This run uses the ASAP7 PDK with modified .lib files. The gates' delay, capacitance and power values were changed, so the results differ from those of the original ASAP7. The other PDK files (.lef, .gds, wire RC) are unchanged.

[src/rtl/bp_pkg.sv]
`default_nettype none
// =============================================================================
// Module      : bp_pkg
// Description : Branch predictor counter states and the saturating-update rule.
// Revision    : 1.0 - initial release
// =============================================================================
package bp_pkg;

    typedef enum logic [1:0] {
        SNT = 2'b00,
        WNT = 2'b01,
        WT  = 2'b10,
        ST  = 2'b11
    } bht_state_t;

    localparam bht_state_t BHT_RESET_STATE = WNT;

    function automatic bht_state_t bht_next(input bht_state_t cur, input logic taken);
        bht_state_t nxt;
        nxt = cur;
        if (taken && (cur != ST)) begin
            nxt = bht_state_t'(cur + 2'd1);
        end else if (!taken && (cur != SNT)) begin
            nxt = bht_state_t'(cur - 2'd1);
        end
        return nxt;
    endfunction

endpackage
`default_nettype wire

[src/rtl/branch_hazard_ctrl_if.sv]
`default_nettype none
// =============================================================================
// Module      : branch_hazard_ctrl_if
// Description : Pipeline-side signal bundle of the branch/hazard control unit.
// Revision    : 1.0 - initial release
// =============================================================================
interface branch_hazard_ctrl_if #(
    parameter int CNT_W = 16
);
    logic [31:0]      id_pc_i;
    logic             id_branch_i;
    logic [4:0]       id_rs1_i;
    logic [4:0]       id_rs2_i;
    logic             id_uses_rs2_i;
    logic [31:0]      ex_pc_i;
    logic             ex_branch_i;
    logic             ex_taken_i;
    logic             ex_predict_taken_i;
    logic             ex_memread_i;
    logic [4:0]       ex_rd_i;
    logic             predict_taken_o;
    logic             pred_redirect_o;
    logic             stall_o;
    logic             if_id_flush_o;
    logic             id_ex_flush_o;
    logic             mispredict_o;
    logic [CNT_W-1:0] branch_cnt_o;
    logic [CNT_W-1:0] mispredict_cnt_o;

    modport master (
        output id_pc_i, id_branch_i, id_rs1_i, id_rs2_i, id_uses_rs2_i,
        output ex_pc_i, ex_branch_i, ex_taken_i, ex_predict_taken_i, ex_memread_i, ex_rd_i,
        input  predict_taken_o, pred_redirect_o, stall_o, if_id_flush_o, id_ex_flush_o,
        input  mispredict_o, branch_cnt_o, mispredict_cnt_o
    );

    modport slave (
        input  id_pc_i, id_branch_i, id_rs1_i, id_rs2_i, id_uses_rs2_i,
        input  ex_pc_i, ex_branch_i, ex_taken_i, ex_predict_taken_i, ex_memread_i, ex_rd_i,
        output predict_taken_o, pred_redirect_o, stall_o, if_id_flush_o, id_ex_flush_o,
        output mispredict_o, branch_cnt_o, mispredict_cnt_o
    );
endinterface
`default_nettype wire

[src/rtl/branch_hist_table.sv]
`default_nettype none
// =============================================================================
// Module      : branch_hist_table
// Description : Table of 2-bit saturating counters, one async read, one update.
// Revision    : 1.0 - initial release
// =============================================================================
module branch_hist_table
    import bp_pkg::*;
#(
    parameter int BHT_ENTRIES = 16,
    parameter int IDX_W       = $clog2(BHT_ENTRIES)
) (
    input  wire logic             clk_i,
    input  wire logic             rst_i,
    input  wire logic [IDX_W-1:0] rd_idx,
    output bht_state_t            rd_state,
    input  wire logic             upd_en,
    input  wire logic [IDX_W-1:0] upd_idx,
    input  wire logic             upd_taken
);

    bht_state_t r_bht [BHT_ENTRIES];

    always_ff @(posedge clk_i or negedge rst_i) begin
        if (!rst_i) begin
            for (int i = 0; i < BHT_ENTRIES; i++) begin
                r_bht[i] <= BHT_RESET_STATE;
            end
        end else if (upd_en) begin
            r_bht[upd_idx] <= bht_next(r_bht[upd_idx], upd_taken);
        end
    end

    // Read sees the pre-update value when it collides with an update.
    assign rd_state = r_bht[rd_idx];

endmodule
`default_nettype wire

[src/rtl/branch_hazard_ctrl.sv]
`default_nettype none
// =============================================================================
// Module      : branch_hazard_ctrl
// Description : Branch prediction, load-use/mispredict hazard control, perf counters.
// Revision    : 1.0 - initial release
// =============================================================================
module branch_hazard_ctrl
    import bp_pkg::*;
#(
    parameter int BHT_ENTRIES = 16,
    parameter int IDX_W       = $clog2(BHT_ENTRIES),
    parameter int CNT_W       = 16
) (
    input wire logic      clk_i,
    input wire logic      rst_i,
    branch_hazard_ctrl_if.slave bus
);

    bht_state_t       w_rd_state;
    logic             w_mispredict;
    logic             w_load_use;
    logic             w_predict;
    logic             w_redirect;
    logic             w_stall;
    logic             w_if_id_flush;
    logic             w_id_ex_flush;
    logic [CNT_W-1:0] r_branch_cnt;
    logic [CNT_W-1:0] r_mispredict_cnt;
    logic             w_unused_pc;

    assign w_unused_pc = ^{bus.id_pc_i[31:IDX_W+2], bus.id_pc_i[1:0],
                           bus.ex_pc_i[31:IDX_W+2], bus.ex_pc_i[1:0]};

    branch_hist_table #(
        .BHT_ENTRIES (BHT_ENTRIES),
        .IDX_W       (IDX_W)
    ) u_bht (
        .clk_i     (clk_i),
        .rst_i     (rst_i),
        .rd_idx    (bus.id_pc_i[IDX_W+1:2]),
        .rd_state  (w_rd_state),
        .upd_en    (bus.ex_branch_i),
        .upd_idx   (bus.ex_pc_i[IDX_W+1:2]),
        .upd_taken (bus.ex_taken_i)
    );

    assign w_mispredict = bus.ex_branch_i & (bus.ex_taken_i != bus.ex_predict_taken_i);
    assign w_load_use   = bus.ex_memread_i & (bus.ex_rd_i != 5'd0) &
                          ((bus.ex_rd_i == bus.id_rs1_i) |
                           (bus.id_uses_rs2_i & (bus.ex_rd_i == bus.id_rs2_i)));

    // A mispredict squashes the ID instruction, so it also overrides load-use.
    always_comb begin
        w_predict     = 1'b0;
        w_redirect    = 1'b0;
        w_stall       = 1'b0;
        w_if_id_flush = 1'b0;
        w_id_ex_flush = 1'b0;
        if (w_mispredict) begin
            w_if_id_flush = 1'b1;
            w_id_ex_flush = 1'b1;
        end else if (w_load_use) begin
            w_stall       = 1'b1;
            w_id_ex_flush = 1'b1;
        end else begin
            w_predict     = bus.id_branch_i & w_rd_state[1];
            w_redirect    = w_predict;
            w_if_id_flush = w_predict;
        end
    end

    always_ff @(posedge clk_i or negedge rst_i) begin
        if (!rst_i) begin
            r_branch_cnt     <= '0;
            r_mispredict_cnt <= '0;
        end else begin
            if (bus.ex_branch_i) begin
                r_branch_cnt <= r_branch_cnt + CNT_W'(1);
            end
            if (w_mispredict) begin
                r_mispredict_cnt <= r_mispredict_cnt + CNT_W'(1);
            end
        end
    end

    assign bus.predict_taken_o  = w_predict;
    assign bus.pred_redirect_o  = w_redirect;
    assign bus.stall_o          = w_stall;
    assign bus.if_id_flush_o    = w_if_id_flush;
    assign bus.id_ex_flush_o    = w_id_ex_flush;
    assign bus.mispredict_o     = w_mispredict;
    assign bus.branch_cnt_o     = r_branch_cnt;
    assign bus.mispredict_cnt_o = r_mispredict_cnt;

endmodule
`default_nettype wire
[src/flat_wrapper.sv]
// flat-port wrapper written by rule: the top's interface ports become plain ports
module branch_hazard_ctrl_flat import bp_pkg::*;
#(
    parameter int BHT_ENTRIES = 16,
    parameter int IDX_W       = $clog2(BHT_ENTRIES),
    parameter int CNT_W       = 16
)
  (clk_i, rst_i, bus_id_pc_i, bus_id_branch_i, bus_id_rs1_i, bus_id_rs2_i, bus_id_uses_rs2_i, bus_ex_pc_i, bus_ex_branch_i, bus_ex_taken_i, bus_ex_predict_taken_i, bus_ex_memread_i, bus_ex_rd_i, bus_predict_taken_o, bus_pred_redirect_o, bus_stall_o, bus_if_id_flush_o, bus_id_ex_flush_o, bus_mispredict_o, bus_branch_cnt_o, bus_mispredict_cnt_o);
  branch_hazard_ctrl_if #(.CNT_W(CNT_W)) bus_i ();
  input wire logic clk_i;
  input wire logic rst_i;
  input wire logic [$bits(bus_i.id_pc_i)-1:0] bus_id_pc_i;
  input wire logic [$bits(bus_i.id_branch_i)-1:0] bus_id_branch_i;
  input wire logic [$bits(bus_i.id_rs1_i)-1:0] bus_id_rs1_i;
  input wire logic [$bits(bus_i.id_rs2_i)-1:0] bus_id_rs2_i;
  input wire logic [$bits(bus_i.id_uses_rs2_i)-1:0] bus_id_uses_rs2_i;
  input wire logic [$bits(bus_i.ex_pc_i)-1:0] bus_ex_pc_i;
  input wire logic [$bits(bus_i.ex_branch_i)-1:0] bus_ex_branch_i;
  input wire logic [$bits(bus_i.ex_taken_i)-1:0] bus_ex_taken_i;
  input wire logic [$bits(bus_i.ex_predict_taken_i)-1:0] bus_ex_predict_taken_i;
  input wire logic [$bits(bus_i.ex_memread_i)-1:0] bus_ex_memread_i;
  input wire logic [$bits(bus_i.ex_rd_i)-1:0] bus_ex_rd_i;
  output wire logic [$bits(bus_i.predict_taken_o)-1:0] bus_predict_taken_o;
  output wire logic [$bits(bus_i.pred_redirect_o)-1:0] bus_pred_redirect_o;
  output wire logic [$bits(bus_i.stall_o)-1:0] bus_stall_o;
  output wire logic [$bits(bus_i.if_id_flush_o)-1:0] bus_if_id_flush_o;
  output wire logic [$bits(bus_i.id_ex_flush_o)-1:0] bus_id_ex_flush_o;
  output wire logic [$bits(bus_i.mispredict_o)-1:0] bus_mispredict_o;
  output wire logic [$bits(bus_i.branch_cnt_o)-1:0] bus_branch_cnt_o;
  output wire logic [$bits(bus_i.mispredict_cnt_o)-1:0] bus_mispredict_cnt_o;
  assign bus_i.id_pc_i = bus_id_pc_i;
  assign bus_i.id_branch_i = bus_id_branch_i;
  assign bus_i.id_rs1_i = bus_id_rs1_i;
  assign bus_i.id_rs2_i = bus_id_rs2_i;
  assign bus_i.id_uses_rs2_i = bus_id_uses_rs2_i;
  assign bus_i.ex_pc_i = bus_ex_pc_i;
  assign bus_i.ex_branch_i = bus_ex_branch_i;
  assign bus_i.ex_taken_i = bus_ex_taken_i;
  assign bus_i.ex_predict_taken_i = bus_ex_predict_taken_i;
  assign bus_i.ex_memread_i = bus_ex_memread_i;
  assign bus_i.ex_rd_i = bus_ex_rd_i;
  assign bus_predict_taken_o = bus_i.predict_taken_o;
  assign bus_pred_redirect_o = bus_i.pred_redirect_o;
  assign bus_stall_o = bus_i.stall_o;
  assign bus_if_id_flush_o = bus_i.if_id_flush_o;
  assign bus_id_ex_flush_o = bus_i.id_ex_flush_o;
  assign bus_mispredict_o = bus_i.mispredict_o;
  assign bus_branch_cnt_o = bus_i.branch_cnt_o;
  assign bus_mispredict_cnt_o = bus_i.mispredict_cnt_o;
  branch_hazard_ctrl #(.BHT_ENTRIES(BHT_ENTRIES), .IDX_W(IDX_W), .CNT_W(CNT_W)) u_core (.clk_i(clk_i), .rst_i(rst_i), .bus(bus_i));
endmodule
[config.mk]
export PLATFORM = asap7
export DESIGN_NAME = branch_hazard_ctrl_flat
export DESIGN_NICKNAME = d
export VERILOG_FILES = /design/src/rtl/bp_pkg.sv /design/src/rtl/branch_hazard_ctrl_if.sv /design/src/rtl/branch_hist_table.sv /design/src/rtl/branch_hazard_ctrl.sv /design/src/flat_wrapper.sv
export SDC_FILE = /design/constraint.sdc
export NUM_CORES = 1
export LEC_CHECK = 0
export BUFFER_PORTS_ARGS = -buffer_cell BUFx2_ASAP7_75t_R
export CAP_MARGIN = 10
export CORE_UTILIZATION = 57
export CORNER = TC
export DETAILED_ROUTE_END_ITERATION = 7
export GPL_TIMING_DRIVEN = 0
export PLACE_DENSITY = 0.95
export SLEW_MARGIN = 0
export SYNTH_ARGS = -nofsm -noshare
export SYNTH_HDL_FRONTEND = slang
export SYNTH_SLANG_ARGS = --single-unit
export TC_NLDM_LIB_FILES = /design/modified/asap7sc7p5t_AO_RVT_TT_nldm_211120.lib /design/modified/asap7sc7p5t_INVBUF_RVT_TT_nldm_220122.lib /design/modified/asap7sc7p5t_OA_RVT_TT_nldm_211120.lib /design/modified/asap7sc7p5t_SIMPLE_RVT_TT_nldm_211120.lib /design/modified/asap7sc7p5t_SEQ_RVT_TT_nldm_220123.lib
[constraint.sdc]
# times in ps, capacitances in fF
create_clock -name clk_i -period 940 [get_ports clk_i]
set_clock_uncertainty 10 [all_clocks]
set_input_delay 141 -clock clk_i [delete_from_list [all_inputs] [get_ports clk_i]]
set_output_delay 141 -clock clk_i [all_outputs]
set_load 1 [all_outputs]
[asap7_excerpts/config.mk]
# Some lines of asap7/config.mk
# A value set with ?= is a default, which the design's own settings replace.
export DONT_USE_CELLS          = *x1p*_ASAP7* *xp*_ASAP7*
export DONT_USE_CELLS          += SDF* ICG*
export IO_PLACER_H             ?= M4
export IO_PLACER_V             ?= M5
export MIN_ROUTING_LAYER       ?= M2
export MIN_CLK_ROUTING_LAYER   ?= M4
export MAX_ROUTING_LAYER       ?= M7
[asap7_excerpts/tech.lef]
# Some lines of asap7/lef/asap7_tech_1x_201209.lef
LAYER M1
  TYPE ROUTING ;
  DIRECTION VERTICAL ;
  PITCH 0.036 ;
  WIDTH 0.018 ;
END M1
LAYER M2
  TYPE ROUTING ;
  DIRECTION HORIZONTAL ;
  WIDTH 0.018 ;
  PITCH 0.045 0.036 ;
END M2
LAYER M3
  TYPE ROUTING ;
  DIRECTION VERTICAL ;
  PITCH 0.036 ;
  WIDTH 0.018 ;
END M3
LAYER M4
  TYPE ROUTING ;
  DIRECTION HORIZONTAL ;
  PITCH 0.048 ;
  WIDTH 0.024 ;
END M4
LAYER M5
  TYPE ROUTING ;
  DIRECTION VERTICAL ;
  PITCH 0.048 ;
  WIDTH 0.024 ;
END M5
LAYER M6
  TYPE ROUTING ;
  DIRECTION HORIZONTAL ;
  PITCH 0.064 ;
  WIDTH 0.032 ;
END M6
LAYER M7
  TYPE ROUTING ;
  DIRECTION VERTICAL ;
  PITCH 0.064 ;
  WIDTH 0.032 ;
  TYPE ROUTING ;
  DIRECTION VERTICAL ;
END M7
# Some lines of asap7/lef/asap7sc7p5t_28_R_1x_220121a.lef
SITE asap7sc7p5t
  CLASS CORE ;
  SIZE 0.054 BY 0.270 ;
END asap7sc7p5t
[asap7_excerpts/setRC.tcl]
# Some lines of asap7/setRC.tcl
# kohm/um and fF/um, for estimates until the routed wires are extracted.
set_layer_rc -layer M2 -resistance 4.62311E-02 -capacitance 1.84542E-01
set_layer_rc -layer M3 -resistance 3.63251E-02 -capacitance 1.53955E-01
set_layer_rc -layer M4 -resistance 2.03083E-02 -capacitance 1.89434E-01
set_layer_rc -layer M5 -resistance 1.93005E-02 -capacitance 1.71593E-01
set_layer_rc -layer M6 -resistance 1.18619E-02 -capacitance 1.76146E-01
set_layer_rc -layer M7 -resistance 1.25311E-02 -capacitance 1.47030E-01
set_wire_rc -signal -resistance 3.23151E-02 -capacitance 1.73323E-01
set_wire_rc -clock -resistance 5.13971E-02 -capacitance 1.44549E-01
[asap7_excerpts/modified/cells.lib]
/* modified .lib: these are not the original PDK's values */
/* Excerpt of the modified library that the flow read. It holds, for a selection of cell families,
   the type with the most total area after synthesis of the first run. Some cells of the worst setup
   path after synthesis of the first run are included. Some of that path's arcs have their delay
   table, with only the index points near the path's slews and loads. Of an arc's conditions, only
   those that set its delay on the path are kept. The other tables are samples, cut to their first
   index points. Units and nominal conditions, the same in each file, are given once. Everything
   else is left out. */
/* /design/modified/asap7sc7p5t_AO_RVT_TT_nldm_211120.lib (modified) */
library (asap7sc7p5t_AO_RVT_TT_nldm_211120) {
  delay_model : table_lookup;
  capacitive_load_unit (1,ff);
  leakage_power_unit : "1pW";
  time_unit : "1ps";
  voltage_unit : "1V";
  nom_voltage : 0.7;
  lu_table_template (delay_template_7x7_x1) {
    variable_1 : input_net_transition;
    variable_2 : total_output_net_capacitance;
  }
  cell (AO21x1_ASAP7_75t_R) {
    area : 0.08748;
    leakage_power () {
      value : 118.906;
    }
    pin (Y) {
      direction : output;
      function : "(A1 * A2) + (B)";
      timing () {
        related_pin : "A1";
        timing_sense : positive_unate;
        timing_type : combinational;
        cell_fall (delay_template_7x7_x1) {
          index_1 ("5, 10");
          index_2 ("0.72, 1.44, 2.88");
          values ( \
            "25.22, 29.1084, 35.8397", \
            "27.0957, 30.9891, 37.7331" \
          );
        }
      }
    }
    pin (A1) {
      direction : input;
      capacitance : 0.633868;
      rise_capacitance : 0.633868;
      fall_capacitance : 0.624126;
    }
    pin (A2) {
      direction : input;
      capacitance : 0.649823;
      rise_capacitance : 0.649823;
      fall_capacitance : 0.649355;
    }
    pin (B) {
      direction : input;
      capacitance : 0.65064;
      rise_capacitance : 0.643541;
      fall_capacitance : 0.65064;
    }
  }
}
/* /design/modified/asap7sc7p5t_INVBUF_RVT_TT_nldm_220122.lib (modified) */
library (asap7sc7p5t_INVBUF_RVT_TT_nldm_211120) {
  lu_table_template (delay_template_7x7_x1) {
    variable_1 : input_net_transition;
    variable_2 : total_output_net_capacitance;
  }
  cell (BUFx2_ASAP7_75t_R) {
    area : 0.0729;
    pin (Y) {
      direction : output;
      function : "A";
      timing () {
        related_pin : "A";
        timing_sense : positive_unate;
        timing_type : combinational;
        cell_rise (delay_template_7x7_x1) {
          index_1 ("5, 10, 20, 40");
          index_2 ("2.88, 5.76, 11.52");
          values ( \
            "19.0601, 24.6836, 35.4496", \
            "20.6677, 26.3942, 37.0962", \
            "23.729, 29.3276, 40.0271", \
            "28.8672, 34.5243, 45.2695" \
          );
        }
      }
    }
    pin (A) {
      direction : input;
      capacitance : 0.796076;
      rise_capacitance : 0.796076;
      fall_capacitance : 0.796003;
    }
  }
  cell (BUFx6f_ASAP7_75t_R) {
    area : 0.1458;
    leakage_power () {
      value : 511.59;
    }
    pin (Y) {
      direction : output;
      function : "A";
    }
    pin (A) {
      direction : input;
      capacitance : 1.79228;
      rise_capacitance : 1.79052;
      fall_capacitance : 1.79228;
    }
  }
  cell (INVx1_ASAP7_75t_R) {
    area : 0.04374;
    leakage_power () {
      value : 45.5313;
    }
    pin (Y) {
      direction : output;
      function : "!A";
      timing () {
        related_pin : "A";
        timing_sense : negative_unate;
        timing_type : combinational;
        cell_rise (delay_template_7x7_x1) {
          index_1 ("5, 10, 20");
          index_2 ("0.72, 1.44, 2.88");
          values ( \
            "9.04837, 12.892, 20.4039", \
            "11.3962, 15.2168, 22.6799", \
            "15.1871, 20.0019, 27.7256" \
          );
        }
      }
    }
    pin (A) {
      direction : input;
      capacitance : 0.60133;
      rise_capacitance : 0.60133;
      fall_capacitance : 0.601058;
    }
  }
}
/* /design/modified/asap7sc7p5t_OA_RVT_TT_nldm_211120.lib (modified) */
library (asap7sc7p5t_OA_RVT_TT_nldm_211120) {
  lu_table_template (delay_template_7x7_x1) {
    variable_1 : input_net_transition;
    variable_2 : total_output_net_capacitance;
  }
  cell (OA211x2_ASAP7_75t_R) {
    area : 0.11664;
    leakage_power () {
      value : 174.291;
    }
    pin (Y) {
      direction : output;
      function : "(A1 * B * C) + (A2 * B * C)";
      timing () {
        related_pin : "C";
        timing_sense : positive_unate;
        timing_type : combinational;
        when : "(A1 * A2 * B)";
        cell_fall (delay_template_7x7_x1) {
          index_1 ("10, 20, 40");
          index_2 ("1.44, 2.88");
          values ( \
            "39.4209, 43.5809", \
            "42.9461, 47.1017", \
            "50.7695, 54.9189" \
          );
        }
      }
    }
    pin (A1) {
      direction : input;
      capacitance : 0.663805;
      rise_capacitance : 0.657047;
      fall_capacitance : 0.663805;
    }
    pin (A2) {
      direction : input;
      capacitance : 0.702995;
      rise_capacitance : 0.702645;
      fall_capacitance : 0.702995;
    }
    pin (B) {
      direction : input;
      capacitance : 0.535584;
      rise_capacitance : 0.535584;
      fall_capacitance : 0.527067;
    }
    pin (C) {
      direction : input;
      capacitance : 0.550057;
      rise_capacitance : 0.550057;
      fall_capacitance : 0.538364;
    }
  }
}
/* /design/modified/asap7sc7p5t_SIMPLE_RVT_TT_nldm_211120.lib (modified) */
library (asap7sc7p5t_SIMPLE_RVT_TT_nldm_211120) {
  lu_table_template (delay_template_7x7_x1) {
    variable_1 : input_net_transition;
    variable_2 : total_output_net_capacitance;
  }
  power_lut_template (power_template_7x7_x1) {
    variable_1 : input_transition_time;
    variable_2 : total_output_net_capacitance;
  }
  cell (AND2x2_ASAP7_75t_R) {
    area : 0.08748;
    leakage_power () {
      value : 191.726;
    }
    pin (Y) {
      direction : output;
      function : "(A * B)";
      timing () {
        related_pin : "B";
        timing_sense : positive_unate;
        timing_type : combinational;
        cell_fall (delay_template_7x7_x1) {
          index_1 ("5, 10, 20");
          index_2 ("1.44, 2.88, 5.76");
          values ( \
            "15.016, 17.4607, 21.646", \
            "16.3513, 18.8095, 22.9926", \
            "19.2543, 21.6965, 25.8911" \
          );
        }
      }
    }
    pin (A) {
      direction : input;
      capacitance : 0.700823;
      rise_capacitance : 0.700823;
      fall_capacitance : 0.681649;
    }
    pin (B) {
      direction : input;
      capacitance : 0.763167;
      rise_capacitance : 0.762736;
      fall_capacitance : 0.763167;
    }
  }
  cell (AND4x1_ASAP7_75t_R) {
    area : 0.10206;
    pin (Y) {
      direction : output;
      function : "(A * B * C * D)";
      timing () {
        related_pin : "C";
        timing_sense : positive_unate;
        timing_type : combinational;
        cell_fall (delay_template_7x7_x1) {
          index_1 ("10, 20");
          index_2 ("0.72, 1.44, 2.88");
          values ( \
            "13.6669, 15.824, 19.7097", \
            "16.4301, 18.5691, 22.4678" \
          );
        }
      }
    }
    pin (A) {
      direction : input;
      capacitance : 0.862199;
      rise_capacitance : 0.860521;
      fall_capacitance : 0.862199;
    }
    pin (B) {
      direction : input;
      capacitance : 0.801155;
      rise_capacitance : 0.801155;
      fall_capacitance : 0.784695;
    }
    pin (C) {
      direction : input;
      capacitance : 0.796491;
      rise_capacitance : 0.796491;
      fall_capacitance : 0.77733;
    }
    pin (D) {
      direction : input;
      capacitance : 0.82328;
      rise_capacitance : 0.82328;
      fall_capacitance : 0.804463;
    }
  }
  cell (MAJx3_ASAP7_75t_R) {
    area : 0.1458;
    leakage_power () {
      value : 376.658;
    }
    pin (Y) {
      direction : output;
      function : "(A * B) + (A * C) + (B * C)";
      timing () {
        related_pin : "A";
        timing_sense : positive_unate;
        timing_type : combinational;
        cell_rise (delay_template_7x7_x1) {
          index_1 ("5, 10, 20");
          index_2 ("1.44, 2.88");
          values ( \
            "31.5965, 35.6362", \
            "33.5322, 37.5673", \
            "37.8517, 41.8734" \
          );
        }
      }
    }
    pin (A) {
      direction : input;
      capacitance : 0.722392;
      rise_capacitance : 0.722392;
      fall_capacitance : 0.721994;
    }
    pin (B) {
      direction : input;
      capacitance : 1.36587;
      rise_capacitance : 1.35404;
      fall_capacitance : 1.36587;
    }
    pin (C) {
      direction : input;
      capacitance : 1.15982;
      rise_capacitance : 1.15982;
      fall_capacitance : 1.15814;
    }
  }
  cell (NAND2x1_ASAP7_75t_R) {
    area : 0.08748;
    leakage_power () {
      value : 146.889;
    }
    pin (Y) {
      direction : output;
      function : "(!A) + (!B)";
      timing () {
        related_pin : "B";
        timing_sense : negative_unate;
        timing_type : combinational;
        cell_fall (delay_template_7x7_x1) {
          index_1 ("20, 40, 80");
          index_2 ("0.72, 1.44");
          values ( \
            "14.8129, 19.0078", \
            "18.7104, 24.5038", \
            "23.1726, 31.0125" \
          );
        }
      }
    }
    pin (A) {
      direction : input;
      capacitance : 1.23773;
      rise_capacitance : 1.23773;
      fall_capacitance : 1.19246;
    }
    pin (B) {
      direction : input;
      capacitance : 1.23791;
      rise_capacitance : 1.23605;
      fall_capacitance : 1.23791;
    }
  }
  cell (NOR2x1_ASAP7_75t_R) {
    area : 0.08748;
    leakage_power () {
      value : 150.175;
    }
    pin (Y) {
      direction : output;
      function : "(!A * !B)";
      timing () {
        related_pin : "A";
        timing_sense : negative_unate;
        timing_type : combinational;
        cell_rise (delay_template_7x7_x1) {
          index_1 ("5, 10");
          index_2 ("0.72, 1.44");
          values ( \
            "13.2945, 17.3134", \
            "15.4483, 19.4989" \
          );
        }
      }
      internal_power () {
        related_pin : "B";
        rise_power (power_template_7x7_x1) {
          index_1 ("5, 10, 20");
          index_2 ("0.72, 1.44, 2.88");
          values ( \
            "0.148253, 0.151158, 0.153246", \
            "0.143552, 0.148023, 0.149263", \
            "0.140325, 0.142708, 0.145354" \
          );
        }
      }
    }
    pin (A) {
      direction : input;
      capacitance : 1.50204;
      rise_capacitance : 1.44561;
      fall_capacitance : 1.50204;
    }
    pin (B) {
      direction : input;
      capacitance : 1.52577;
      rise_capacitance : 1.52577;
      fall_capacitance : 1.52207;
    }
  }
  cell (OR3x1_ASAP7_75t_R) {
    area : 0.08748;
    leakage_power () {
      value : 147.192;
    }
    pin (Y) {
      direction : output;
      function : "(A) + (B) + (C)";
      timing () {
        related_pin : "B";
        timing_sense : positive_unate;
        timing_type : combinational;
        cell_fall (delay_template_7x7_x1) {
          index_1 ("10, 20");
          index_2 ("0.72, 1.44");
          values ( \
            "23.4279, 26.3681", \
            "25.3922, 28.3336" \
          );
        }
      }
    }
    pin (A) {
      direction : input;
      capacitance : 0.863603;
      rise_capacitance : 0.863603;
      fall_capacitance : 0.860542;
    }
    pin (B) {
      direction : input;
      capacitance : 0.807471;
      rise_capacitance : 0.790945;
      fall_capacitance : 0.807471;
    }
    pin (C) {
      direction : input;
      capacitance : 0.807888;
      rise_capacitance : 0.789821;
      fall_capacitance : 0.807888;
    }
  }
  cell (TIEHIx1_ASAP7_75t_R) {
    area : 0.04374;
    leakage_power () {
      value : 0.84176;
    }
    pin (H) {
      direction : output;
      function : "1";
    }
  }
  cell (XNOR2x2_ASAP7_75t_R) {
    area : 0.16038;
    leakage_power () {
      value : 470.709;
    }
    pin (Y) {
      direction : output;
      function : "(A * B) + (!A * !B)";
      timing () {
        related_pin : "A";
        timing_sense : positive_unate;
        timing_type : combinational;
        when : "B";
        cell_rise (delay_template_7x7_x1) {
          index_1 ("5, 10");
          index_2 ("1.44, 2.88, 5.76");
          values ( \
            "18.769, 21.9366, 27.3763", \
            "19.7586, 22.9258, 28.3665" \
          );
        }
      }
      internal_power () {
        related_pin : "B";
        when : "!A";
        rise_power (power_template_7x7_x1) {
          index_1 ("5, 10");
          index_2 ("1.44, 2.88, 5.76");
          values ( \
            "0.548454, 0.557232, 0.565859", \
            "0.54402, 0.552434, 0.560745" \
          );
        }
      }
    }
    pin (A) {
      direction : input;
      capacitance : 1.01156;
      rise_capacitance : 1.00713;
      fall_capacitance : 1.01156;
    }
    pin (B) {
      direction : input;
      capacitance : 0.977962;
      rise_capacitance : 0.977962;
      fall_capacitance : 0.869201;
    }
  }
}
/* /design/modified/asap7sc7p5t_SEQ_RVT_TT_nldm_220123.lib (modified) */
library (asap7sc7p5t_SEQ_RVT_TT_nldm_220123) {
  lu_table_template (delay_template_7x7) {
    variable_1 : input_net_transition;
    variable_2 : total_output_net_capacitance;
  }
  power_lut_template (passive_power_template_7x1) {
    variable_1 : input_transition_time;
  }
  cell (DFFASRHQNx1_ASAP7_75t_R) {
    area : 0.37908;
    leakage_power () {
      value : 331.838;
    }
    pin (QN) {
      direction : output;
      function : "IQN";
      timing () {
        related_pin : "CLK";
        timing_sense : non_unate;
        timing_type : rising_edge;
        cell_rise (delay_template_7x7) {
          index_1 ("5, 10");
          index_2 ("0.72, 1.44");
          values ( \
            "52.3117, 57.6021", \
            "54.0709, 59.3595" \
          );
        }
      }
    }
    pin (CLK) {
      direction : input;
      capacitance : 0.657317;
      rise_capacitance : 0.657317;
      fall_capacitance : 0.654756;
      internal_power () {
        when : "(!D * !RESETN * !SETN * !QN)";
        rise_power (passive_power_template_7x1) {
          index_1 ("5, 10, 20");
          values ( \
            "0.301726, 0.298442, 0.292928" \
          );
        }
      }
    }
    pin (D) {
      direction : input;
      capacitance : 0.797584;
      rise_capacitance : 0.797584;
      fall_capacitance : 0.793432;
    }
    pin (RESETN) {
      direction : input;
      capacitance : 1.0505;
      rise_capacitance : 1.0505;
      fall_capacitance : 1.047;
    }
    pin (SETN) {
      direction : input;
      capacitance : 1.53282;
      rise_capacitance : 1.52968;
      fall_capacitance : 1.53282;
    }
    ff (IQN,IQNN) {
      clear : "!SETN";
      clocked_on : "CLK";
      next_state : "!D";
      preset : "!RESETN";
    }
  }
}
The following results are with the modified .lib, not the original.
Use of the excerpt's cells after synthesis of the first run:

Cells by type
* DFFASRHQNx1: count 64, area of all instances 24.261 um^2
* XNOR2x2: count 33, area of all instances 5.293 um^2
* NOR2x1: count 38, area of all instances 3.324 um^2
* OA211x2: count 24, area of all instances 2.799 um^2
* INVx1: count 54, area of all instances 2.362 um^2
* NAND2x1: count 27, area of all instances 2.362 um^2
* AO21x1: count 26, area of all instances 2.274 um^2
* AND2x2: count 21, area of all instances 1.837 um^2
* OR3x1: count 17, area of all instances 1.487 um^2
* AND4x1: count 6, area of all instances 0.612 um^2
* BUFx6f: count 4, area of all instances 0.583 um^2
* BUFx2: count 7, area of all instances 0.510 um^2
* MAJx3: count 1, area of all instances 0.146 um^2
* TIEHIx1: count 1, area of all instances 0.044 um^2
* other types (16): count 58, area of all instances 5.978 um^2
* all cells: count 381, area of all instances 53.873 um^2

Slew, load and delay along the worst setup path after synthesis of the first run:

OpenSTA, ideal clock, no wires.

* path kind: input port to output port
* input arrival: 141.0 ps

Arc by arc
* BUFx2: timing arc A to Y, edges rise to rise, slew at the input 0.0 ps, fanout 7, load 8.21 fF, arc delay 27.6 ps
* BUFx2: timing arc A to Y, edges rise to rise, slew at the input 36.7 ps, fanout 10, load 8.09 fF, arc delay 38.0 ps
* NAND2x1: timing arc B to Y, edges rise to fall, slew at the input 36.5 ps, fanout 1, load 0.54 fF, arc delay 16.6 ps
* OA211x2: timing arc C to Y, edges fall to fall, slew at the input 19.0 ps, fanout 1, load 0.81 fF, arc delay 40.8 ps
* OR3x1: timing arc B to Y, edges fall to fall, slew at the input 13.7 ps, fanout 1, load 0.62 fF, arc delay 23.8 ps
* AO21x1: timing arc A1 to Y, edges fall to fall, slew at the input 9.3 ps, fanout 1, load 0.78 fF, arc delay 27.1 ps
* AND4x1: timing arc C to Y, edges fall to fall, slew at the input 13.1 ps, fanout 2, load 1.52 fF, arc delay 16.9 ps
* AND2x2: timing arc B to Y, edges fall to fall, slew at the input 10.9 ps, fanout 2, load 1.80 fF, arc delay 17.2 ps
* BUFx2: timing arc A to Y, edges fall to fall, slew at the input 9.2 ps, fanout 1, load 1.00 fF, arc delay 17.6 ps

* data arrival time: 366.6 ps
* data required time: 789.0 ps
* slack: 422.4 ps

The following results are with the modified .lib, not the original.
==> metrics.txt, run 1 <==
DIE HEIGHT between 10 and 15 µm; synthesis warning total 1; post-route antenna net violation count 0; Synth Cell Area 53.9 µm²; First-pass DRT Iterations 4; Final Util a little over 70%; Worst Path Max Fanout 10; synth top area cells DFFASRHQNx1 45%, XNOR2x2 9.8%, NOR2x1 6.2%; vias around 4000; Port Buffers between 60 and 70; Leak ~56 nW; reg2reg start u_core.u_bht.r_bht[24]; CP endpoint kind output pin; Simple-Gate Fraction of Synth Area between 20% and 30%; Worst R2R Setup Slack between 500 and 600 ps; worst r2r dst u_core.u_bht.r_bht[30]; Slew Limit Fails 0; Final Hold Fails 0; Num CTS Buffers 9; register area share after synthesis 45.0%; post-synth top area share a little under half; startpoint types input pin; post-synthesis xor/xnor area fraction between 10% and 20%; Peak supply drop roughly 2700 µV; status completed; critical path depth 10; Rel. slew slack around 78%; synth cell count leaders 64 x DFFASRHQNx1, 54 x INVx1, 38 x NOR2x1; post-DR vias/cell between 6 and 7; TritonCTS clock tree done; largest area contributor in the netlist DFFASRHQNx1; FFs w/ async S/R, synth 100%; width of the die around 12 µm; RSZ-0062 raised after global routing false; global-route wire length before repair 1.74 mm; Top delay family on crit path buffers and inverters; row count 35; Avg WL per Cell between 1.5 and 2 µm; CTS sink count 64; ys flop type DFFASRHQNx1; Pwr per Cell Area between 5000 and 6000 nW/µm²; Sum Neg Setup Slack 0 ps; pin count of the biggest net entering global routing 35; CP startpoint bus_id_pc_i[2]; DR iter-0 viols between 100 and 150; Worst path max stage delay 42 ps; CTS Root Buffer Type BUFx2; largest family of logic cells by synthesized area simple AND/OR/NAND/NOR gates; FF+latch count, synth between 60 and 70; cell chain of the critical path BUFx2 > BUFx2 > NAND2x1 > OA211x2 > OR3x1 > AO21x1 > AND4x1 > AND2x2 > BUFx2 > BUFx2; Worst Setup EP bus_predict_taken_o; Total Routing Usage GR about a tenth; Resize count post-CTS 0; I/O pins about 130; Fmax about 1800 MHz; most used cell, CP BUFx2; share of layout cells above drive strength 1 38.3%; area added between synthesis and finish 22.8%; Starting Density between 50% and 60%; Syn Inst Count 381; Final Cycle Share 58.4%; Place WS approximately 400 ps; clock-pin slew on the worst setup and hold paths roughly 45 ps; slowest stage cell on the critical path OA211x2; critical path arrival a little under 400 ps; Critical Path RT 789 ps; fraction of the mapped netlist area in adder cells 0.514%; Worst Hold Class in -> async; Placer Congestion 0.613; Post-CTS Setup Bufs 0; final WL ~1.1 mm; DP HPWL approximately 830 µm; Tmin final roughly 550 ps; setup violators final 0; most common cell in the netlist DFFASRHQNx1; fin worst setup slack between 300 and 400 ps; H-tree depth 3; die area ~140 µm²; # nets final roughly 610; vias in the first global route 3702; WS Path Type in -> out; maxcap violations 0; Slew @ Worst Pin ~71 ps; Worst Path Buf+Inv 4; Antenna Cells 0; hold_buf cts 0; reg2reg path depth 7; total grt overflow 0; Netlist cell types 30; area of the core 91.3 µm²; worst skew pair latency 70 ps; Avg Synthesized Cell Area between 0.1 and 0.15 µm²; DRC Markers 0; maximum clock path buffer count 2; Compound-Gate Fraction of Synth Area between 10% and 20%
-- how the worst min path moves through the flow --
| stage | startpoint | endpoint | slack, ps | cells past startpoint |
|---|---|---|---|---|
| final | rst_i | u_core.bus.mispredict_cnt_o[12] | 48 | 1 |
| after global routing | rst_i | u_core.bus.mispredict_cnt_o[12] | 45 | 1 |
| after CTS | rst_i | u_core.bus.mispredict_cnt_o[12] | 48 | 1 |
| after detailed placement | u_core.bus.mispredict_cnt_o[8] | u_core.bus.mispredict_cnt_o[8] | 68 | 2 |
| after global placement | u_core.bus.mispredict_cnt_o[8] | u_core.bus.mispredict_cnt_o[8] | 67 | 2 |
| after floorplan | u_core.bus.mispredict_cnt_o[8] | u_core.bus.mispredict_cnt_o[8] | 64 | 2 |
-- flip-flops by register name, summed over array words and instances (netlist names) --
register                     cells
u_core.u_bht.r_bht              32
u_core.bus.mispredict_cnt_o     16
u_core.bus.branch_cnt_o         16
-- metal layers --
layer | vias up | routed length [µm] | track usage (%)
M7 | - | 0 | 0
M6 | 0 | 0 | 0
M5 | 0 | 55 | 4.81
M4 | 61 | 133 | 2.20
M3 | 358 | 549 | 20.4
M2 | 2094 | 347 | 20.7
M1 | 1457 | - | -
-- final cells by class --
class,count,area [µm²]
well taps,70,2.04
clock inverters,4,0.889
flip-flops and latches,64,24.3
clock buffers,12,1.27
tie cells,64,2.80
multi-input cells,247,25.8
inverters,56,2.49
fillers,397,25.2
plain buffers,13,1.27
repair buffers,65,5.31
-- cells in the final DEF (no fill, tap or decap), types with 2 or more instances in the layout --
cell type	instances
NOR2x1	38
OR3x1	17
BUFx6f	4
AND3x1	7
AND4x1	6
OR2x2	11
BUFx2	78
AO21x1	26
OR4x1	5
XNOR2x2	33
OR5x1	4
INVx1	54
BUFx3	3
BUFx10	3
TIEHIx1	64
AO21x2	10
AND2x2	21
OAI21x1	9
CKINVDCx5p33	2
DFFASRHQNx1	64
AND5x1	2
OA211x2	24
NAND2x1	27
-- power breakdown --
group / total, mW / internal, mW / switching, mW
clock: 0.0705 / 0.0286 / 0.0419
sequential: 0.150 / 0.121 / 0.0297
combinational: 0.120 / 0.0613 / 0.0582
-- worst reg2reg max path, stage delays in order, from the launching register on --
cell	delay (ps)
DFFASRHQNx1	79
NAND2x1	19
OA211x2	39
OA33x2	47
NAND3x1	27
MAJx3	56
BUFx6f	27
AO21x2	32
-- cells by family after synthesis --
kind of cell,count (synthesis)
fa+ha+maj,2
buf+inv,69
xor+xnor,34
simple gates,140
other cells,1
flops,64
compound gates,71
-- through the flow --
step	cells	hold slack [ps]	instance area, µm²	total power, mW
final	595	48.1	66.1	0.341
after global routing	595	44.9	66.1	0.350
after CTS	595	48.4	66.1	0.341
after detailed placement	579	67.6	64.0	0.272
after global placement	577	66.6	63.3	0.268
after floorplan	444	64.4	56.6	0.238
Power figures use the tool's default switching activity.
==> inputs of run 2 (changes only) <==
--- a/config.mk
+++ b/config.mk
@@ -5,13 +5,14 @@
 export SDC_FILE = /design/constraint.sdc
 export NUM_CORES = 1
 export LEC_CHECK = 0
+export ABC_AREA = 1
 export BUFFER_PORTS_ARGS = -buffer_cell BUFx2_ASAP7_75t_R
 export CAP_MARGIN = 10
-export CORE_UTILIZATION = 57
+export CORE_UTILIZATION = 54
 export CORNER = TC
 export DETAILED_ROUTE_END_ITERATION = 7
 export GPL_TIMING_DRIVEN = 0
-export PLACE_DENSITY = 0.95
+export PLACE_DENSITY = 0.93
 export SLEW_MARGIN = 0
 export SYNTH_ARGS = -nofsm -noshare
 export SYNTH_HDL_FRONTEND = slang
==> constraint.sdc (replaced) <==
# times in ps, capacitances in fF
create_clock -name clk_i -period 523 [get_ports clk_i]
set_clock_uncertainty 10 [all_clocks]
set_input_delay 78.45 -clock clk_i [delete_from_list [all_inputs] [get_ports clk_i]]
set_output_delay 78.45 -clock clk_i [all_outputs]
set_load 1 [all_outputs]
The following results are with the modified .lib, not the original.
==> run 2 against run 1 <==
Final area up 8.8%. Combinational power rose by 80%. Synthesized cell count rose by 19%. Clock power grew 67%. First-iteration DRC count decreased by 34%. Via count is 10% higher. Non-clock buffer count is 3 higher. Critical endpoint unchanged. Highest routed layer unchanged. Cell count increased by 14%.
==> metrics.txt, run 2 <==
Sum Neg Setup Slack 0 ps (unchanged); Pwr per Cell Area 7580 nW/µm² (+47%); Final Util 67.3% (-5.1 points); Final Hold Fails 0 (unchanged); cell chain of the critical path BUFx2 > INVx1 > NOR2x1 > INVx1 > AND3x1 > BUFx2 > BUFx2; RSZ-0062 raised after global routing false; Largest register FFs 32 (unchanged); ys flop type DFFASRHQNx1; Worst path max stage delay 65 ps (+23 ps); most used cell, CP BUFx2; synth cell count leaders 81 x INVx1, 64 x DFFASRHQNx1, 45 x OAI21x1; DRC Markers 0 (unchanged); synthesis warning total 1 (unchanged); maximum clock path buffer count 2 (unchanged); maxcap violations 0 (unchanged); Slew Limit Fails 0 (unchanged); DP HPWL 936 µm (+13%); area added between synthesis and finish 21.1%; Critical Path RT 435 ps (-354 ps); Avg WL per Cell 1.69 µm (-7.1%); largest area contributor in the netlist DFFASRHQNx1; Final Cycle Share 81.0%; Leak 67.2 nW (+20%); DIE HEIGHT 12.5 µm (+6.6%); FF+latch count, synth 64 (unchanged); CTS Root Buffer Type BUFx2; TritonCTS clock tree done; Cell Area, Placed 70.1 µm² (+9.5%); CP endpoint kind output pin; Avg Synthesized Cell Area 0.131 µm² (-7.7%); Worst Path Max Fanout 8 (-2); Resize count post-CTS 0 (unchanged); slowest stage cell on the critical path NOR2x1; most common cell in the netlist INVx1; vias 4371 (+10%); setup violators final 0 (unchanged); post-route antenna net violation count 0 (unchanged); Rel. slew slack 57.4% (-21 points); Netlist cell types 28 (-6.7%); worst skew pair latency 71 ps (about the same); vias in the first global route 4143 (+12%); die area 156 µm² (+14%); Antenna Cells 0 (unchanged); synth top area cells DFFASRHQNx1 41%, OAI21x1 8.8%, OR3x1 6.3%; # nets final 687 (+13%); Design Area, Final 72.0 µm² (+8.8%); Syn Inst Count 455 (+19%); row count 38 (+8.6%); Fmax 2360 MHz; Port Buffers 68 (+7.9%); status completed; area of the core 107 µm² (+17%); most frequent cells in the layout 81 x INVx1, 81 x BUFx2, 64 x DFFASRHQNx1, 64 x TIEHIx1, 45 x OAI21x1; pin count of the biggest net entering global routing 27 (-23%); Slew @ Worst Pin 136 ps (+65.7 ps); Top delay family on crit path buffers and inverters; CTS sink count 64 (unchanged); I/O pins 125 (unchanged); post-DR vias/cell 6.42 (-3.8%); Num CTS Buffers 9 (unchanged); Worst Hold Class in -> async; Peak supply drop 4240 µV (+60%); Tmin final about 420 ps; Starting Density 55.6% (-3.4 points); register area share after synthesis 40.8% (-4.2 points); critical path arrival 335 ps (-63 ps); width of the die 12.5 µm (+6.6%); Largest Register u_core.u_bht.r_bht; global-route wire length before repair 1.90 mm (+9.2%); share of layout cells above drive strength 1 31.6% (-6.7 points); Synth Cell Area 59.4 µm² (+10%); total grt overflow 0 (unchanged); H-tree depth 3 (unchanged); Total Routing Usage GR 9.48% (-0.34 points); WS Path Type in -> out; post-synth top area share 40.8% (-4.2 points); startpoint types input pin; Placer Congestion 0.581 (-5.2%); clock-pin slew on the worst setup and hold paths 45 ps (about the same); First-pass DRT Iterations 4 (unchanged); DR iter-0 viols 81 (-34%); final WL 1.15 mm (+6.4%); FFs w/ async S/R, synth 100% (unchanged); Worst Path Buf+Inv 5 (+1)
==> run 2: cell families (layout without fill, tap and decap cells) <==
logic type / count (synthesis) / in the layout / share of synthesized area (%)
xor+xnor: 32 / 32 / 8.64
buf+inv: 94 / 181 / 8.17
simple gates: 179 / 179 / 26.8
flops: 64 / 64 / 40.8
compound gates: 85 / 85 / 15.5
other cells: 1 / 64 / 0.0736
==> run 2: worst reg2reg max path: cells and delay by family, from the launching register on <==
kind | cells | stage delay (ps)
buf+inv | 2 | 77
flops | 1 | 82
compound gates | 2 | 71
simple gates | 5 | 97
==> run 2: final timing paths <==
| check | from | to | slack, ps | depth (start not counted) |
|---|---|---|---|---|
| max | bus_ex_branch_i | bus_predict_taken_o | 100 | 7 |
| min | rst_i | u_core.bus.mispredict_cnt_o[12] | 7 | 2 |
| max reg2reg | u_core.u_bht.r_bht[3] | u_core.u_bht.r_bht[30] | 165 | 9 |
| min reg2reg | u_core.bus.mispredict_cnt_o[11] | u_core.bus.mispredict_cnt_o[11] | 56 | 1 |
| max in group asynchronous | rst_i | u_core.u_bht.r_bht[0] | 382 | 3 |
| min in group clk_i | bus_ex_branch_i | u_core.bus.branch_cnt_o[0] | 24 | 2 |
==> run 2: power breakdown <==
| group | internal, mW | switching [mW] |
|---|---|---|
| clock network | 0.0424 | 0.0756 |
| registers | 0.186 | 0.0246 |
| logic | 0.0895 | 0.127 |
| total | 0.318 | 0.227 |
==> run 2: area by class of cell <==
| cell class | count | area [µm²] |
|---|---|---|
| Tie cell | 64 | 2.80 |
| Clock inverter | 5 | 0.802 |
| Buffer | 10 | 1.05 |
| Fill cell | 506 | 35.0 |
| Tap cell | 76 | 2.22 |
| Multi-Input combinational cell | 296 | 30.3 |
| Inverter | 84 | 3.81 |
| Timing Repair Buffer | 71 | 5.74 |
| Clock buffer | 11 | 1.04 |
| Sequential cell | 64 | 24.3 |
==> run 2: per-stage QoR <==
stage          worst slack [ps]  hold slack [ps]  power (mW)  std cells
6_report                   99.6             7.39       0.545        681
3_3_place_gp                112             54.7       0.425        662
2_1_floorplan               180             41.2       0.381        518
5_1_grt                    86.5             5.72       0.564        681
3_5_place_dp                106             57.5       0.432        664
4_1_cts                    99.2             7.58       0.547        681
==> run 2: repair_timing <==
item                                   4_1_cts  5_1_grt
hold buffers                                 1        0
endpoints found under the hold margin       15        0
setup buffers                                0        0
==> run 2: metal layers <==
layer	track usage, %	routed length, µm
M5	3.06	45
M2	21.1	394
M4	2.64	132
M7	0	0
M6	0	0
M3	19.6	581
==> inputs of run 3 (changes only) <==
--- a/config.mk
+++ b/config.mk
@@ -8,11 +8,11 @@
 export ABC_AREA = 1
 export BUFFER_PORTS_ARGS = -buffer_cell BUFx2_ASAP7_75t_R
 export CAP_MARGIN = 10
-export CORE_UTILIZATION = 54
+export CORE_UTILIZATION = 49
 export CORNER = TC
 export DETAILED_ROUTE_END_ITERATION = 7
 export GPL_TIMING_DRIVEN = 0
-export PLACE_DENSITY = 0.93
+export PLACE_DENSITY = 0.9
 export SLEW_MARGIN = 0
 export SYNTH_ARGS = -nofsm -noshare
 export SYNTH_HDL_FRONTEND = slang
==> constraint.sdc (replaced) <==
# times in ps, capacitances in fF
create_clock -name clk_i -period 380 [get_ports clk_i]
set_clock_uncertainty 10 [all_clocks]
set_input_delay 57 -clock clk_i [delete_from_list [all_inputs] [get_ports clk_i]]
set_output_delay 57 -clock clk_i [all_outputs]
set_load 1 [all_outputs]
The following results are with the modified .lib, not the original.
==> run 3 against run 2 <==
Die area rose by 8.5%. Non-clock buffer count fell by 1. Flip-flop and latch count did not move. Cell count rose by 0.44%. Sequential power rose by 38%. Total power rose by 42%. Clock power rose by 57%. Final area rose by 0.18%. Combinational power rose by 39%. Worst hold slack improved by 0.37 ps. Register-to-register slack got worse by 140 ps.
==> metrics.txt, run 3 (synthesized netlist as in run 2, its figures left out) <==
vias in the first global route 4141 (-0.048%); Fill cells 577 (+14%); clock-pin slew on the worst setup and hold paths 26 ps (-18 ps); Largest register FFs 32 (unchanged); width of the die 13.0 µm (+4.2%); First-pass DRT Iterations 4 (unchanged); Leak 67.4 nW (+0.28%); Tmin final ~360 ps; Rel. slew slack 53.9% (-3.6 points); Slew Limit Fails 0 (unchanged); Critical Path RT 313 ps (-122 ps); Peak supply drop 5740 µV (+35%); WS Path Type reg -> out; DRC Markers 0 (unchanged); Port Buffers 68 (unchanged); I/O pins 125 (unchanged); DP HPWL 931 µm (-0.54%); setup violators final 0 (unchanged); CTS sink count 64 (unchanged); global-route wire length before repair 1.93 mm (+1.7%); Worst Hold Class in -> async; worst hold margin 7.76 ps (+0.370 ps); CP endpoint kind output pin; fin worst setup slack 19.7 ps (-79.9 ps); Place WS -1.64 ps (-108 ps); share of layout cells above drive strength 1 31.5% (-0.11 points); Power Total 0.775 mW (+42%); Worst Path Buf+Inv 1 (-4); maxcap violations 0 (unchanged); Avg WL per Cell 1.73 µm (+2.3%); reg2reg path depth 10 (+1); worst skew pair latency 65 ps (-7 ps); final WL 1.19 mm (+2.8%); # nets final 686 (-0.15%); post-DR vias/cell 6.40 (-0.30%); DR iter-0 viols 74 (-8.6%); Num CTS Buffers 9 (unchanged); Worst Path Max Fanout 4 (-4); vias 4377 (+0.14%); row count 40 (+5.3%); cell chain of the critical path AO21x1 > AO21x1 > OA21x2 > OAI21x1 > BUFx2; Worst R2R Setup Slack 23 ps (-142 ps); Slew @ Worst Pin 148 ps (+11.4 ps); Final Hold Fails 0 (unchanged); Worst path max stage delay 86 ps (+21 ps); status completed; Worst Setup EP bus_if_id_flush_o; pin count of the biggest net entering global routing 34 (+26%); most frequent cells in the layout 81 x INVx1, 71 x BUFx2, 64 x DFFASRHQNx1, 64 x TIEHIx1, 45 x OAI21x1; Sum Neg Setup Slack 0 ps (unchanged); Pwr per Cell Area 10800 nW/µm² (+42%); Placer Congestion 0.575 (-1.0%); slowest stage cell on the critical path DFFASRHQNx1; DIE HEIGHT 13.0 µm (+4.2%); most common cell after layout, fill and taps aside INVx1; area of the core 118 µm² (+11%); die area 169 µm² (+8.5%); critical path depth 5 (-2); Total Routing Usage GR 8.82% (-0.66 points); Largest Register u_core.u_bht.r_bht; Top delay family on crit path compound AO/OA/AOI/OAI gates; startpoint types flip-flop; Final Util 60.9% (-6.4 points); worst r2r dst u_core.u_bht.r_bht[14]; Antenna Cells 0 (unchanged); TritonCTS clock tree done; critical path arrival 293 ps (-42 ps); area added between synthesis and finish 21.4%; reg2reg start u_core.u_bht.r_bht[21]; CTS Root Buffer Type BUFx4; total grt overflow 0 (unchanged); most used cell, CP AO21x1; Starting Density 50.2% (-5.4 points); H-tree depth 3 (unchanged); Final Cycle Share 94.8%; RSZ-0062 raised after global routing false; post-route antenna net violation count 0 (unchanged); Fmax ~2800 MHz; CP startpoint u_core.u_bht.r_bht[23]; maximum clock path buffer count 2 (unchanged)
run 3: what timing repair did:
action	in CTS	in global routing
endpoints found under the setup margin	1	1
pin swaps	0	4
setup buffers	1	0
hold buffers	1	0
resized for setup	1	0
hold endpoints to repair	14	0
run 3: where the power goes:
group	switching (mW)	total [mW]	internal [mW]
Combinational	0.176	0.300	0.123
Sequential	0.0331	0.291	0.258
Clock	0.0983	0.185	0.0864
Total	0.308	0.775	0.468
run 3: worst register-to-register path: stages, from the launching register on:
cell	delay [ps]
DFFASRHQNx1	67
INVx1	30
AND3x1	25
OR2x2	17
INVx1	11
AND2x2	16
OR2x2	20
OAI21x1	20
AOI21x1	56
BUFx6f	44
OAI21x1	21
run 3: how the worst min path moves through the flow:
stage | to | slack (ps) | cells after the start
after floorplan | u_core.u_bht.r_bht[0] | 20 | 0
after global placement | u_core.bus.mispredict_cnt_o[3] | 55 | 1
after detailed placement | u_core.bus.mispredict_cnt_o[3] | 56 | 1
after CTS | u_core.bus.mispredict_cnt_o[12] | 13 | 2
after global routing | u_core.bus.mispredict_cnt_o[4] | 8 | 2
final | u_core.bus.mispredict_cnt_o[13] | 8 | 2
run 3: through the flow:
stage | cell area, µm² | cells
after floorplan | 62.2 | 518
after global placement | 69.5 | 666
after detailed placement | 69.9 | 667
after CTS | 72.2 | 685
after global routing | 72.1 | 684
final | 72.1 | 684
run 3: area by class of cell:
type | instances | area (µm²) | share of cell area, %
clock buffers | 12 | 1.50 | 2.08
well taps | 80 | 2.33 | 3.24
plain buffers | 9 | 0.977 | 1.35
inverters | 84 | 3.82 | 5.30
flip-flops and latches | 64 | 24.3 | 33.7
clock inverters | 4 | 0.583 | 0.809
multi-input cells | 296 | 30.3 | 42.0
repair buffers | 71 | 5.57 | 7.72
tie cells | 64 | 2.80 | 3.88
run 3: per-layer routing:
metal	vias up	track usage [%]	routed length [µm]	part of all wire (%)
M7	-	0	0	0
M6	0	0	1	0.084
M5	4	2.69	36	3.0
M4	48	2.08	132	11
M3	297	18.9	610	51
M2	2339	19.4	405	34
M1	1689	-	-	-
